--- config.mk ---
export PLATFORM = ihp-sg13g2
export DESIGN_NAME = instr_encoder
export DESIGN_NICKNAME = d
export VERILOG_FILES = /design/src/rtl/rv_pkg.sv /design/src/rtl/skid_buf2.sv /design/src/rtl/instr_encoder.sv
export SDC_FILE = /design/constraint.sdc
export NUM_CORES = 1
export LEC_CHECK = 0
export BUFFER_PORTS_ARGS = -buffer_cell sg13g2_buf_4
export CORE_UTILIZATION = 25
export CTS_BUF_LIST = sg13g2_buf_4 sg13g2_buf_8
export DETAILED_ROUTE_END_ITERATION = 12
export MAX_ROUTING_LAYER = Metal4
export PLACE_DENSITY = 0.47
export SYNTH_ARGS = -nofsm -noshare
export SYNTH_HDL_FRONTEND = slang
export SYNTH_SLANG_ARGS = --single-unit
--- constraint.sdc ---
create_clock -name clk -period 9.6 [get_ports clk]
set_clock_uncertainty 0.1 [all_clocks]
set_input_delay 1.44 -clock clk [delete_from_list [all_inputs] [get_ports clk]]
set_output_delay 1.44 -clock clk [all_outputs]
set_load 0.01 [all_outputs]
--- src/rtl/rv_pkg.sv ---
// Shared RV32I definitions: instruction formats, base opcodes, NOP word and the encoder.
// Pure definitions (no state). The encode helper is combinational.
// Imported by instr_encoder for field packing and format decode.
package rv_pkg;

    typedef enum logic [2:0] {
        FMT_R = 3'd0,
        FMT_I = 3'd1,
        FMT_S = 3'd2,
        FMT_B = 3'd3,
        FMT_U = 3'd4,
        FMT_J = 3'd5
    } fmt_e;

    localparam logic [6:0] OPC_LUI    = 7'b0110111;
    localparam logic [6:0] OPC_AUIPC  = 7'b0010111;
    localparam logic [6:0] OPC_JAL    = 7'b1101111;
    localparam logic [6:0] OPC_JALR   = 7'b1100111;
    localparam logic [6:0] OPC_BRANCH = 7'b1100011;
    localparam logic [6:0] OPC_LOAD   = 7'b0000011;
    localparam logic [6:0] OPC_STORE  = 7'b0100011;
    localparam logic [6:0] OPC_OP_IMM = 7'b0010011;
    localparam logic [6:0] OPC_OP     = 7'b0110011;

    // addi x0, x0, 0
    localparam logic [31:0] NOP_INSTR = {12'd0, 5'd0, 3'd0, 5'd0, OPC_OP_IMM};

    // Output buffer entry: encoded word plus its byte address.
    localparam int ENTRY_W = 64;

    // Pack command fields into a 32-bit word; unknown formats become a NOP.
    function automatic logic [31:0] encode_instr(
        input logic [2:0]  fmt,
        input logic [6:0]  op,
        input logic [4:0]  rd,
        input logic [4:0]  rs1,
        input logic [4:0]  rs2,
        input logic [2:0]  f3,
        input logic [6:0]  f7,
        input logic [31:0] imm
    );
        logic [31:0] w;
        w = NOP_INSTR;
        case (fmt)
            FMT_R:   w = {f7, rs2, rs1, f3, rd, op};
            FMT_I:   w = {imm[11:0], rs1, f3, rd, op};
            FMT_S:   w = {imm[11:5], rs2, rs1, f3, imm[4:0], op};
            FMT_B:   w = {imm[12], imm[10:5], rs2, rs1, f3, imm[4:1], imm[11], op};
            FMT_U:   w = {imm[31:12], rd, op};
            FMT_J:   w = {imm[20], imm[10:1], imm[11], imm[19:12], rd, op};
            default: w = NOP_INSTR;
        endcase
        return w;
    endfunction

endpackage

--- src/rtl/skid_buf2.sv ---
// Two-entry skid buffer (ordered FIFO) between the encoder and the memory write port.
// Latency 1: a word written on an edge is visible on out_data after that edge.
// in_ready comes only from the registered occupancy; it drops when both entries are full.
module skid_buf2 #(
    parameter int W = 64
) (
    input  logic         clk,
    input  logic         rst,
    input  logic         in_valid,
    output logic         in_ready,
    input  logic [W-1:0] in_data,
    output logic         out_valid,
    input  logic         out_ready,
    output logic [W-1:0] out_data,
    output logic [1:0]   count
);

    logic [W-1:0] mem [2];
    logic         wr_ptr;
    logic         rd_ptr;
    logic         wr;
    logic         rd;

    assign in_ready  = (count != 2'd2);
    assign out_valid = (count != 2'd0);
    assign out_data  = mem[rd_ptr];
    assign wr        = in_valid & in_ready;
    assign rd        = out_valid & out_ready;

    // Storage, pointers and occupancy; storage cleared so idle outputs read zero.
    always_ff @(posedge clk or posedge rst) begin
        if (rst) begin
            mem[0] <= '0;
            mem[1] <= '0;
            wr_ptr <= 1'b0;
            rd_ptr <= 1'b0;
            count  <= 2'd0;
        end else begin
            if (wr) begin
                mem[wr_ptr] <= in_data;
            end
            wr_ptr <= wr_ptr ^ wr;
            rd_ptr <= rd_ptr ^ rd;
            case ({wr, rd})
                2'b10:   count <= count + 2'd1;
                2'b01:   count <= count - 2'd1;
                default: count <= count;
            endcase
        end
    end

endmodule

--- src/rtl/instr_encoder.sv ---
// Encodes RV32I command records into instruction words with sequential byte addresses.
// Latency 1 from command accept to out_valid; optional sticky range checks under INSTR_ENCODER_CHECK_EN.
// Backpressure: 2-entry skid buffer; in_ready falls when both entries are occupied.
module instr_encoder
    import rv_pkg::*;
(
    input  logic        clk,
    input  logic        rst,
    input  logic        start,
    input  logic [31:0] base_addr,
    input  logic        in_valid,
    output logic        in_ready,
    input  logic [2:0]  in_fmt,
    input  logic [6:0]  in_opcode,
    input  logic [4:0]  in_rd,
    input  logic [4:0]  in_rs1,
    input  logic [4:0]  in_rs2,
    input  logic [2:0]  in_funct3,
    input  logic [6:0]  in_funct7,
    input  logic [31:0] in_imm,
    input  logic        in_last,
    output logic        out_valid,
    input  logic        out_ready,
    output logic [31:0] out_instr,
    output logic [31:0] out_addr,
    output logic        done,
    output logic        err
);

    typedef enum logic [1:0] {
        S_IDLE  = 2'd0,
        S_RUN   = 2'd1,
        S_DRAIN = 2'd2
    } state_e;

    state_e              state;
    state_e              next_state;
    logic                buf_rdy;
    logic [1:0]          buf_cnt;
    logic                accept;
    logic                start_acc;
    logic [31:0]         addr_cnt;
    logic [31:0]         new_addr;
    logic [31:0]         enc_word;
    logic [ENTRY_W-1:0]  buf_out;

    assign accept    = in_valid & in_ready;
    assign start_acc = start & (state == S_IDLE);
    assign enc_word  = encode_instr(in_fmt, in_opcode, in_rd, in_rs1, in_rs2,
                                    in_funct3, in_funct7, in_imm);
    // addr_cnt tracks the head word; a new word lands behind everything still buffered.
    assign new_addr  = addr_cnt + {28'd0, buf_cnt, 2'b00};

    // Program state register.
    always_ff @(posedge clk or posedge rst) begin
        if (rst) begin
            state <= S_IDLE;
        end else begin
            state <= next_state;
        end
    end

    // Next-state, command-side ready and the completion pulse.
    always_comb begin
        next_state = state;
        in_ready   = 1'b0;
        done       = 1'b0;
        case (state)
            S_IDLE: begin
                if (start) begin
                    next_state = S_RUN;
                end
            end
            S_RUN: begin
                in_ready = buf_rdy;
                if (in_valid && buf_rdy && in_last) begin
                    next_state = S_DRAIN;
                end
            end
            S_DRAIN: begin
                if (buf_cnt == 2'd0) begin
                    done       = 1'b1;
                    next_state = S_IDLE;
                end
            end
            default: next_state = S_IDLE;
        endcase
    end

    // Address of the word at the buffer head; moves only when memory takes a word.
    always_ff @(posedge clk or posedge rst) begin
        if (rst) begin
            addr_cnt <= 32'd0;
        end else if (start_acc) begin
            addr_cnt <= base_addr;
        end else if (out_valid && out_ready) begin
            addr_cnt <= addr_cnt + 32'd4;
        end
    end

    skid_buf2 #(.W(ENTRY_W)) u_skid (
        .clk       (clk),
        .rst       (rst),
        .in_valid  (accept),
        .in_ready  (buf_rdy),
        .in_data   ({enc_word, new_addr}),
        .out_valid (out_valid),
        .out_ready (out_ready),
        .out_data  (buf_out),
        .count     (buf_cnt)
    );

    assign out_instr = buf_out[63:32];
    assign out_addr  = buf_out[31:0];

`ifdef INSTR_ENCODER_CHECK_EN
    logic bad_cmd;

    // Flag immediates that the selected format cannot represent, and unknown formats.
    always_comb begin
        bad_cmd = 1'b0;
        case (in_fmt)
            FMT_R:        bad_cmd = 1'b0;
            FMT_I, FMT_S: bad_cmd = (in_imm[31:11] != {21{in_imm[11]}});
            FMT_B:        bad_cmd = (in_imm[31:12] != {20{in_imm[12]}}) || in_imm[0];
            FMT_U:        bad_cmd = (in_imm[11:0] != 12'd0);
            FMT_J:        bad_cmd = (in_imm[31:20] != {12{in_imm[20]}}) || in_imm[0];
            default:      bad_cmd = 1'b1;
        endcase
    end

    // Sticky error, cleared when a new program starts.
    always_ff @(posedge clk or posedge rst) begin
        if (rst) begin
            err <= 1'b0;
        end else if (start_acc) begin
            err <= 1'b0;
        end else if (accept && bad_cmd) begin
            err <= 1'b1;
        end
    end
`else
    assign err = 1'b0;
`endif

endmodule

==> impl_summary.log, run 1 <==
[metrics] RSZ-0062 raised after global routing: false
[metrics] H-tree lvl count: 5
[metrics] number of hold violations in the final report: 0
[metrics] Post-CTS Setup Repair Bufs: 0
[metrics] width of the die: 287.0 um
[metrics] number of tap cells inserted: 0
[metrics] IR Drop Worst-Case VDD: 3.491 mV
[metrics] uppermost routed layer: Metal4
[metrics] number of DRC markers after the initial detailed-route iteration: 315
[metrics] fin crit share: 0.3306
[metrics] Metal4 wire length: 280 um
[metrics] cell type with the largest total area after synthesis: sg13g2_dfrbpq_1
[metrics] Arr. time, crit path: 1.63 ns
[metrics] part of the power in combinational logic: 0.312
[metrics] Final Critical Period: 3.173 ns
[metrics] fin. max-slew vios: 0
[metrics] Tightest Hold Check Type: flip-flop to flip-flop
[metrics] cell-by-cell trace of the critical path: buf_1, buf_1, buf_1, mux2_1, buf_4
[metrics] Synth Register Bits: 166
[metrics] final-report setup violation count: 0
[metrics] Net Switching: 0.8106 mW
[metrics] cell type of the slowest stage on the worst timing path: sg13g2_dfrbpq_1
[metrics] leakage power total: 2809 nW
[metrics] clock tree from TritonCTS: done
[metrics] peak clock frequency supported by timing: 315.1 MHz
[metrics] simple-gate area share of the yosys netlist: 0.1733
[metrics] routability-driven placement congestion ratio: 0.6052
[metrics] Post-CTS Hold Buffers: 0
[metrics] Clock Power Share: 0.195
[metrics] length of the first detailed-routing pass in iterations: 4
[metrics] net count after synthesis: 1045
[metrics] via count of the first global-routing pass: 7830
[metrics] most frequent cells after synthesis: sg13g2_dfrbpq_1 (166), sg13g2_nand2_1 (161), sg13g2_o21ai_1 (143)
[metrics] clock insertion delay at the later pin of the skew report: 0.30 ns
[metrics] proportion of synthesized area in mux cells: 0.08455
[metrics] Post-Route Utilization: 0.3123
[metrics] count of pins on the block boundary: 173
[metrics] ANT nets after route: 0
[metrics] antenna violations before repair: 0
[metrics] combined area of all synthesized cells: 15880 um2
[metrics] Nets: 1286
[metrics] post-cts resize count: 0
[metrics] CP Class: flip-flop to primary output
[metrics] compound-gate portion of the synthesized area: 0.1240
[metrics] CTS Root Buffer Type: sg13g2_buf_8
[metrics] Core Rows: 66
[metrics] Most used DFF post-synth: sg13g2_dfrbpq_1
[metrics] cell-internal power: 2.219 mW
[metrics] first-pass GRT wire length: 54.98 mm
[metrics] count of input and output buffers: 171
[metrics] parity-gate share of the synthesized area counting xor and xnor cells: 0.05484
[metrics] Area growth syn-to-layout: 23.39%
[metrics] max-cap violations: 0
[metrics] global route total overflow: 0
[metrics] DRC viols: 0
[metrics] total power density per cell area: 154.7 nW/um2
[metrics] pin count of the biggest net entering global routing: 17
[metrics] DP HPWL: 29.66 mm
[metrics] count of inserted antenna diode cells: 0
[metrics] total length of routed wires: 36.79 mm
[metrics] number of sinks handled by clock tree synthesis: 166
[metrics] global-route usage over all layers: 0.08008
[metrics] logic depth of the worst setup path including buffers: 5
[metrics] Core Region: 62750 um2
[metrics] CP most frequent cell: sg13g2_buf_1
[metrics] fraction of final layout cells with drive strength greater than 1: 0.1907
[metrics] Die Height: 287.0 um
[metrics] highest net fanout along the worst path: 8
[metrics] die footprint: 82390 um2
[metrics] family with the most delay on the worst path: buffers and inverters
[metrics] top area cells in the synthesized netlist: sg13g2_dfrbpq_1 (51%), sg13g2_mux2_1 (8.5%), sg13g2_o21ai_1 (8.2%)
[metrics] number of library cell types mapped by synthesis: 32
[metrics] detailed-route vias per instance: 6.069
[metrics] Metal3 WL post-DR: 18.23 mm
[metrics] Critical path buffers and inverters: 4
[metrics] via count: 7192
[metrics] share of the synthesized area in the top cell type: 0.5121
[metrics] largest family of logic cells by synthesized area: simple AND/OR/NAND/NOR gates
[metrics] Switching Fraction: 0.2673
[metrics] Slew @ Worst Pin: 0.5319 ns
[metrics] average wire per cell in the routed design: 31.04 um
[metrics] sequential share of power: 0.493
[metrics] clock slew seen by the registers of the worst setup and hold paths: 0.03 ns
[metrics] number of buffers added by the clock tree synthesis step: 49
[metrics] R2R cell count: 8
[metrics] count leader, synth: sg13g2_dfrbpq_1
[metrics] result of the run: finished, violations left
[metrics] mean instance size in the synthesized netlist: 16.90 um2
[metrics] Min-Delay Path Depth: 2
[metrics] Req. time, crit path: 8.06 ns
[metrics] accumulated negative setup slack: 0 ns
[metrics] Setup crit end kind: primary output
[metrics] Post-Route Hold Slack: 0.1801 ns
[metrics] Initial Utilization: 0.2531
[metrics] register area share after synthesis: 0.5121
[metrics] Ys Warns: 1
[metrics] Slew HR: 0.7879
[metrics] failing checks: max-fanout violations
[metrics] Clock Path Buffers: 3
[metrics] largest stage delay on the critical path: 0.28 ns
[metrics] WL Metal2: 18.28 mm
[metrics] Gate Count Post-Synth: 940
[metrics] critical path startpoint category: flip-flop
[metrics] max-fanout violation count: 1
==> per-layer routing <==
layer / up-vias / global-route usage
Metal3: 41 / 0.1033
Metal2: 3322 / 0.1308
Metal1: 3829 / -
Metal4: 0 / 0.0002602
Metal5: - / -
==> worst min-delay path, cell delays in order (launching register included) <==
cell and delay [ns]:
sg13g2_dfrbpq_1 0.17, sg13g2_nand2_1 0.04, sg13g2_o21ai_1 0.04
==> per-stage QoR <==
step	power [mW]	std cells	cell area [um2]	setup slack, ns
global route	3.215	1185	19600	6.244
floorplan	2.065	940	15880	5.029
global placement	2.469	1130	18410	6.160
CTS	3.074	1185	19600	6.341
finish	3.032	1185	19600	6.427
detailed placement	2.475	1130	18410	6.142
==> area by class of cell <==
| cell class | instances | area, um2 |
|---|---|---|
| clock inverter | 6 | 32.66 |
| fill | 4166 | 43150 |
| timing repair buffer | 279 | 3266 |
| tie | 1 | 7.258 |
| multi-input combinational | 672 | 6936 |
| sequential | 166 | 8132 |
| inverter | 12 | 65.32 |
| clock buffer | 49 | 1156 |
==> cells by family (layout without fill, tap and decap cells) <==
family,Yosys count,in the layout
xor gates and xnor gates,60,60
DFF,166,166
other,1,1
buffers and inverters,101,346
muxes,74,74
and+or+nand+nor,329,329
AOI/OAI and AO/OA,209,209
==> cells in the final DEF, fill, tap and decap left out, drive strengths merged <==
cell,n
buf,328
dfrbpq,166
nand2,162
o21ai,143
mux2,74
xor2,42
nor2,40
nand3,37
a21oi,37
nand4,23
a22oi,23
and2,20
inv,18
xnor2,18
nor2b,13
nor3,9
nand2b,6
a221oi,6
nor4,5
or2,4
and4,3
and3,3
or4,3
nand3b,1
tielo,1
==> sequential cells by signal, indices dropped and copies added (netlist names) <==
| register | cells |
|---|---|
| u_skid.rd_ptr | 1 |
| u_skid.count | 2 |
| u_skid.wr_ptr | 1 |
| state | 2 |
| u_skid.mem | 128 |
| addr_cnt | 32 |
==> final timing paths <==
check	startpoint	to	slack, ns
hold / removal	u_skid.mem[35]$_DFFE_PP0P_	u_skid.mem[35]$_DFFE_PP0P_	0.18
max in group asynchronous	rst	u_skid.mem[7]$_DFFE_PP0P_	6.51
setup / recovery	u_skid.rd_ptr$_DFF_PP0_	out_instr[10]	6.43
hold reg to reg	u_skid.mem[35]$_DFFE_PP0P_	u_skid.mem[35]$_DFFE_PP0P_	0.18
setup reg to reg	u_skid.count[0]$_DFFE_PP0P_	u_skid.mem[29]$_DFFE_PP0P_	7.50
min in group asynchronous	rst	u_skid.mem[102]$_DFFE_PP0P_	1.35
==> power groups by stage <==
stage	Combinational, mW	Clock [mW]	Sequential [mW]
after floorplan	0.619	0	1.45
after global placement	0.967	0	1.50
after detailed placement	0.972	0	1.50
after CTS	0.978	0.601	1.50
after global routing	1.06	0.632	1.52
final	0.947	0.592	1.49
No activity file was read; power rests on OpenSTA's default activity.
==> inputs of run 2 (changes only) <==
- clock period: 9.6 -> 3.31 ns (I/O delays scaled with it)
==> run 2 against run 1 <==
Final area is essentially flat. The run still ends with max-fanout violations unresolved. Register-to-register slack lost 6.2 ns. Cell count is essentially flat. Sequential power grew to 2.9 times the previous value. Global-route usage grew 0.24 points. Die area is the same. Largest power group unchanged. Setup slack lost 5.3 ns. Non-clock buffer count grew 1. Clock-buffer cell count is the same. Sequential share of layout area is essentially flat. Sequential cell count is the same.
==> impl_summary.log, run 2 (synthesized netlist as in run 1, its figures left out) <==
[metrics] length of the first detailed-routing pass in iterations: 4
[metrics] R2R cell count: 6
[metrics] Clock Path Buffers: 3
[metrics] Core Region: 62750 um2
[metrics] fill cell count: 4180
[metrics] most frequent standard cell in the layout excluding fill and tap cells: sg13g2_buf_4
[metrics] count of input and output buffers: 171
[metrics] fin. max-slew vios: 0
[metrics] sequential standard cell area: 8132 um2
[metrics] registers with the most flip-flops: u_skid.mem x128, addr_cnt x32
[metrics] largest stage delay on the critical path: 0.30 ns
[metrics] Top reg by flops: u_skid.mem
[metrics] Critical path buffers and inverters: 4
[metrics] cell type of the slowest stage on the worst timing path: sg13g2_dfrbpq_1
[metrics] Setup crit end kind: primary output
[metrics] clock tree from TritonCTS: done
[metrics] highest net fanout along the worst path: 7
[metrics] Post-CTS Setup Repair Bufs: 0
[metrics] average wire per cell in the routed design: 31.74 um
[metrics] H-tree lvl count: 5
[metrics] multi-input combinational cell area: 6936 um2
[metrics] R2R setup slack: 1.32 ns
[metrics] peak clock frequency supported by timing: 452.9 MHz
[metrics] first-pass GRT wire length: 56.47 mm
[metrics] max-cap violations: 0
[metrics] number of hold violations in the final report: 0
[metrics] crit path launch: u_skid.rd_ptr$_DFF_PP0_
[metrics] Slew HR: 0.7971
[metrics] count of inserted antenna diode cells: 0
[metrics] count of pins on the block boundary: 173
[metrics] Core Rows: 66
[metrics] global route total overflow: 0
[metrics] ANT nets after route: 0
[metrics] total length of routed wires: 37.64 mm
[metrics] highest-count cells in the layout ignoring fill and taps: sg13g2_buf_4 (171), sg13g2_dfrbpq_1 (166), sg13g2_nand2_1 (161), sg13g2_o21ai_1 (143), sg13g2_buf_1 (108)
[metrics] clock slew seen by the registers of the worst setup and hold paths: 0.03 ns
[metrics] number of buffers added by the clock tree synthesis step: 49
[metrics] cell-by-cell trace of the critical path: buf_1, buf_1, buf_1, mux2_1, buf_4
[metrics] critical path startpoint category: flip-flop
[metrics] global-route usage over all layers: 0.08249
[metrics] die footprint: 82390 um2
[metrics] Post-CTS Hold Buffers: 0
[metrics] Slew @ Worst Pin: 0.5087 ns
[metrics] Nets: 1287
[metrics] Tightest Hold Check Type: flip-flop to flip-flop
[metrics] clock insertion delay at the later pin of the skew report: 0.31 ns
[metrics] via count of the first global-routing pass: 8033
[metrics] flip-flop count of the largest register after layout: 128
[metrics] Post-Route Hold Slack: 0.1810 ns
[metrics] Die Height: 287.0 um
[metrics] failing checks: max-fanout violations
[metrics] r2r endpoint: u_skid.mem[94]$_DFFE_PP0P_
[metrics] family with the most delay on the worst path: buffers and inverters
[metrics] RSZ-0062 raised after global routing: false
[metrics] DP HPWL: 30.29 mm
[metrics] total power density per cell area: 449.8 nW/um2
[metrics] CP Class: flip-flop to primary output
[metrics] accumulated negative setup slack: 0 ns
[metrics] Req. time, crit path: 2.71 ns
[metrics] width of the die: 287.0 um
[metrics] pin count of the biggest net entering global routing: 17
[metrics] reg2reg start: u_skid.count[0]$_DFFE_PP0P_
[metrics] Initial Utilization: 0.2531
[metrics] number of DRC markers after the initial detailed-route iteration: 195
[metrics] Arr. time, crit path: 1.61 ns
[metrics] fraction of final layout cells with drive strength greater than 1: 0.1922
[metrics] IR Drop Worst-Case VDD: 8.349 mV
[metrics] leakage power total: 2808 nW
[metrics] number of tap cells inserted: 0
[metrics] Area growth syn-to-layout: 23.45%
[metrics] CTS Root Buffer Type: sg13g2_buf_8
[metrics] CP most frequent cell: sg13g2_buf_1
[metrics] max-fanout violation count: 1
[metrics] final-report setup violation count: 0
[metrics] result of the run: finished, violations left
[metrics] antenna violations before repair: 0
[metrics] number of sinks handled by clock tree synthesis: 166
[metrics] DRC viols: 0
[metrics] Worst Setup EP: out_instr[14]
[metrics] routability-driven placement congestion ratio: 0.6081
[metrics] via count: 7244
[metrics] fin crit share: 0.6671
[metrics] post-cts resize count: 0
[metrics] Final Critical Period: 2.208 ns
[metrics] logic depth of the worst setup path including buffers: 5
[metrics] detailed-route vias per instance: 6.108
run 2: per-stage QoR:
stage                     cell area, um2  utilization  total power, mW  worst slack (ns)  instances
after global routing               19610       0.3125            9.353            0.9343       1186
final                              19610       0.3125            8.818             1.102       1186
after global placement             18420       0.2935            7.171             1.258       1131
after CTS                          19610       0.3125            8.927             1.052       1186
after floorplan                    15880            -            5.971             1.068        940
after detailed placement           18420       0.2935            7.182             1.284       1131
run 2: cell type report:
| class | count | area share |
|---|---|---|
| Clock buffer | 49 | 0.05895 |
| Clock inverter | 6 | 0.001666 |
| Tie cell | 1 | 0.0003702 |
| Multi-Input combinational cell | 672 | 0.3538 |
| Inverter | 12 | 0.003424 |
| Sequential cell | 166 | 0.4148 |
| Timing Repair Buffer | 280 | 0.1670 |
run 2: tightest hold or removal path: stages (launching register included):
cell and delay, ns:
sg13g2_dfrbpq_1 0.17, sg13g2_nand2_1 0.04, sg13g2_o21ai_1 0.04
run 2: metal layers:
| metal | GRT usage | wire, um | up-vias |
|---|---|---|---|
| Metal1 | - | - | 3838 |
| Metal2 | 0.1322 | 18570 | 3382 |
| Metal3 | 0.1086 | 18920 | 24 |
| Metal4 | 0 | 147 | 0 |
| Metal5 | - | 0 | - |
run 2: how the worst min path moves through the flow:
stage | start | end | slack [ns] | depth (start not counted)
2_1_floorplan | u_skid.mem[101]$_DFFE_PP0P_ | u_skid.mem[101]$_DFFE_PP0P_ | 0.16 | 2
5_1_grt | u_skid.mem[123]$_DFFE_PP0P_ | u_skid.mem[123]$_DFFE_PP0P_ | 0.20 | 2
6_report | u_skid.mem[99]$_DFFE_PP0P_ | u_skid.mem[99]$_DFFE_PP0P_ | 0.18 | 2
3_3_place_gp | u_skid.mem[121]$_DFFE_PP0P_ | u_skid.mem[121]$_DFFE_PP0P_ | 0.17 | 2
3_5_place_dp | u_skid.mem[56]$_DFFE_PP0P_ | u_skid.mem[56]$_DFFE_PP0P_ | 0.18 | 2
4_1_cts | u_skid.mem[27]$_DFFE_PP0P_ | u_skid.mem[27]$_DFFE_PP0P_ | 0.18 | 2
run 2: report_power, final:
group / total, mW / internal, mW / switching [mW]
Sequential: 4.33 / 3.95 / 0.385
Clock: 1.72 / 1.09 / 0.631
Combinational: 2.76 / 1.40 / 1.36
Total: 8.82 / 6.44 / 2.38
==> inputs of run 3 (changes only) <==
- ABC_AREA: not set -> 1
- clock period: 3.31 -> 2.1 ns (I/O delays scaled with it)
==> run 3 against run 2 <==
The flow still finishes with violations (max-fanout violations). Sequential cell count unchanged. Critical path depth unchanged. Register-to-register slack got worse by 0.89 ns. Combinational power increased by 72%. Non-clock buffer count is 3 higher. Total power grew 64%. Area after synthesis rose by 1.8%.
==> impl_summary.log, run 3 <==
[metrics] most frequent standard cell in the layout excluding fill and tap cells: sg13g2_nand2_1
[metrics] Overall Power: 14.42 mW
[metrics] fin. max-slew vios: 0
[metrics] number of tap cells inserted: 0
[metrics] Post-Route Utilization: 0.3167
[metrics] crit path launch: u_skid.rd_ptr$_DFF_PP0_
[metrics] Gate Count Post-Synth: 1030
[metrics] Core Region: 63350 um2
[metrics] top area cells in the synthesized netlist: sg13g2_dfrbpq_1 (50%), sg13g2_nand2_1 (8.3%), sg13g2_mux2_1 (6.8%)
[metrics] count of input and output buffers: 171
[metrics] Worst Setup EP: out_addr[20]
[metrics] final-report setup violation count: 0
[metrics] via count: 7560
[metrics] highest-count cells in the layout ignoring fill and taps: sg13g2_nand2_1 (186), sg13g2_buf_4 (172), sg13g2_dfrbpq_1 (166), sg13g2_buf_1 (100), sg13g2_inv_1 (97)
[metrics] Post-Route Hold Slack: 0.08225 ns
[metrics] DP HPWL: 31.72 mm
[metrics] Slew @ Worst Pin: 0.5305 ns
[metrics] count of pins on the block boundary: 173
[metrics] Area growth syn-to-layout: 24.06%
[metrics] Synth Register Bits: 166
[metrics] total power density per cell area: 718.8 nW/um2
[metrics] antenna violations before repair: 0
[metrics] max-fanout violation count: 1
[metrics] pin count of the biggest net entering global routing: 17
[metrics] clock slew seen by the registers of the worst setup and hold paths: 0.03 ns
[metrics] post-cts resize count: 0
[metrics] Req. time, crit path: 1.68 ns
[metrics] net count after synthesis: 1135
[metrics] width of the die: 289.3 um
[metrics] clock insertion delay at the later pin of the skew report: 0.31 ns
[metrics] DRC viols: 0
[metrics] fraction of final layout cells with drive strength greater than 1: 0.2234
[metrics] register area share after synthesis: 0.5030
[metrics] Slew HR: 0.7884
[metrics] Final Critical Period: 1.800 ns
[metrics] Nets: 1408
[metrics] die footprint: 83710 um2
[metrics] Clock Path Buffers: 3
[metrics] H-tree lvl count: 5
[metrics] sequential share of power: 0.481
[metrics] ANT nets after route: 0
[metrics] CTS Root Buffer Type: sg13g2_buf_8
[metrics] most frequent cells after synthesis: sg13g2_nand2_1 (186), sg13g2_dfrbpq_1 (166), sg13g2_o21ai_1 (94)
[metrics] R2R setup slack: 0.43 ns
[metrics] flip-flop count of the largest register after layout: 128
[metrics] Post-CTS Setup Repair Bufs: 0
[metrics] Initial Utilization: 0.2553
[metrics] number of hold violations in the final report: 0
[metrics] highest net fanout along the worst path: 8
[metrics] multi-input combinational cell area: 6806 um2
[metrics] number of library cell types mapped by synthesis: 28
[metrics] combined area of all synthesized cells: 16170 um2
[metrics] IR Drop Worst-Case VDD: 19.31 mV
[metrics] average wire per cell in the routed design: 29.98 um
[metrics] Most used DFF post-synth: sg13g2_dfrbpq_1
[metrics] Net Switching: 4.080 mW
[metrics] CP Class: flip-flop to primary output
[metrics] Setup crit end kind: primary output
[metrics] Switching Fraction: 0.2829
[metrics] Arr. time, crit path: 1.38 ns
[metrics] cell-internal power: 10.34 mW
[metrics] Tightest Hold Check Type: input pin to flip-flop
[metrics] number of sinks handled by clock tree synthesis: 166
[metrics] global-route usage over all layers: 0.08532
[metrics] reg2reg start: addr_cnt[2]$_DFFE_PP0P_
[metrics] Post-CTS Hold Buffers: 0
[metrics] via count of the first global-routing pass: 8486
[metrics] length of the first detailed-routing pass in iterations: 4
[metrics] failing checks: max-fanout violations
[metrics] Die Height: 289.3 um
[metrics] number of DRC markers after the initial detailed-route iteration: 364
[metrics] mean instance size in the synthesized netlist: 15.70 um2
[metrics] fin crit share: 0.8570
[metrics] global route total overflow: 0
[metrics] area of placed instances: 18870 um2
[metrics] fill cell count: 4232
[metrics] number of buffers added by the clock tree synthesis step: 49
[metrics] Ys Warns: 1
[metrics] share of the synthesized area in the top cell type: 0.5030
[metrics] total length of routed wires: 39.18 mm
[metrics] accumulated negative setup slack: 0 ns
[metrics] result of the run: finished, violations left
[metrics] detailed-route vias per instance: 5.784
[metrics] leakage power total: 2818 nW
[metrics] Top reg by flops: u_skid.mem
[metrics] registers with the most flip-flops: u_skid.mem x128, addr_cnt x32
[metrics] peak clock frequency supported by timing: 555.7 MHz
[metrics] critical path startpoint category: flip-flop
[metrics] max-cap violations: 0
[metrics] part of the power in combinational logic: 0.330
[metrics] cell type with the largest total area after synthesis: sg13g2_dfrbpq_1
[metrics] R2R cell count: 8
[metrics] area of all placed cells without fillers: 20060 um2
[metrics] count of inserted antenna diode cells: 0
[metrics] Core Rows: 66
[metrics] r2r endpoint: u_skid.mem[86]$_DFFE_PP0P_
[metrics] count leader, synth: sg13g2_nand2_1
[metrics] sequential standard cell area: 8132 um2
[metrics] RSZ-0062 raised after global routing: false
[metrics] first-pass GRT wire length: 59.41 mm
[metrics] Clock Power Share: 0.188
[metrics] routability-driven placement congestion ratio: 0.6992
[metrics] clock tree from TritonCTS: done
[run 3: cell types whose count changed in the layout (fill, tap and decap cells not counted), sizes merged, moves of 31 or more]
cell / delta
inv: +90
o21ai: -49
nor2: +57
nand2: +51
xor2: -39
a21oi: +31
[run 3: metrics by stage]
step / instances / setup slack, ns
floorplan: 1030 / 0.03938
global placement: 1252 / 0.3670
detailed placement: 1252 / 0.3658
CTS: 1307 / 0.2077
global route: 1307 / 0.08046
finish: 1307 / 0.3003
[run 3: layout make-up]
cell class | instances | area share
Sequential cell | 166 | 0.4054
Multi-Input combinational cell | 700 | 0.3393
Timing Repair Buffer | 283 | 0.1671
Clock buffer | 49 | 0.05762
Clock inverter | 6 | 0.001628
Inverter | 102 | 0.02867
Tie cell | 1 | 0.0003618
[run 3: worst max-delay path, stage by stage (launching register included)]
cell and delay, ns:
sg13g2_dfrbpq_1 0.30, sg13g2_buf_1 0.23, sg13g2_buf_1 0.24, sg13g2_nand2_1 0.09, sg13g2_o21ai_1 0.08, sg13g2_buf_4 0.14
[run 3: layer usage]
layer	vias up	wire length [um]	part of all wire	global-route usage
Metal3	18	19280	0.49	0.1087
Metal2	3477	19860	0.51	0.1409
Metal1	4065	-	-	-
Metal4	0	39	0.0010	0
Metal5	-	0	0	-
[run 3: cells by family (layout without fill, tap and decap cells)]
logic type	after synthesis	after routing	synth area share
DFF	166	166	0.5030
muxes	61	61	0.06845
xor gates and xnor gates	32	32	0.02873
buffers and inverters	163	440	0.07575
and+or+nand+nor	408	408	0.2068
other	1	1	0.0004489
AOI/OAI and AO/OA	199	199	0.1169
[run 3: power by group through the flow]
stage / Combinational [mW] / Sequential [mW] / Clock [mW]
2_1_floorplan: 2.92 / 6.74 / 0
3_3_place_gp: 4.85 / 6.97 / 0
3_5_place_dp: 4.86 / 6.99 / 0
4_1_cts: 4.89 / 6.95 / 2.76
5_1_grt: 5.34 / 7.07 / 2.90
6_report: 4.76 / 6.94 / 2.72
[run 3: how the worst min path moves through the flow]
stage / slack, ns / cells past startpoint / end / start
floorplan: 0.17 / 2 / u_skid.mem[81]$_DFFE_PP0P_ / u_skid.mem[81]$_DFFE_PP0P_
global placement: 0.18 / 2 / u_skid.mem[95]$_DFFE_PP0P_ / u_skid.mem[95]$_DFFE_PP0P_
detailed placement: 0.19 / 2 / u_skid.mem[19]$_DFFE_PP0P_ / u_skid.mem[19]$_DFFE_PP0P_
CTS: 0.05 / 3 / addr_cnt[2]$_DFFE_PP0P_ / base_addr[2]
global route: 0.06 / 3 / addr_cnt[2]$_DFFE_PP0P_ / base_addr[2]
finish: 0.08 / 3 / addr_cnt[13]$_DFFE_PP0P_ / base_addr[13]
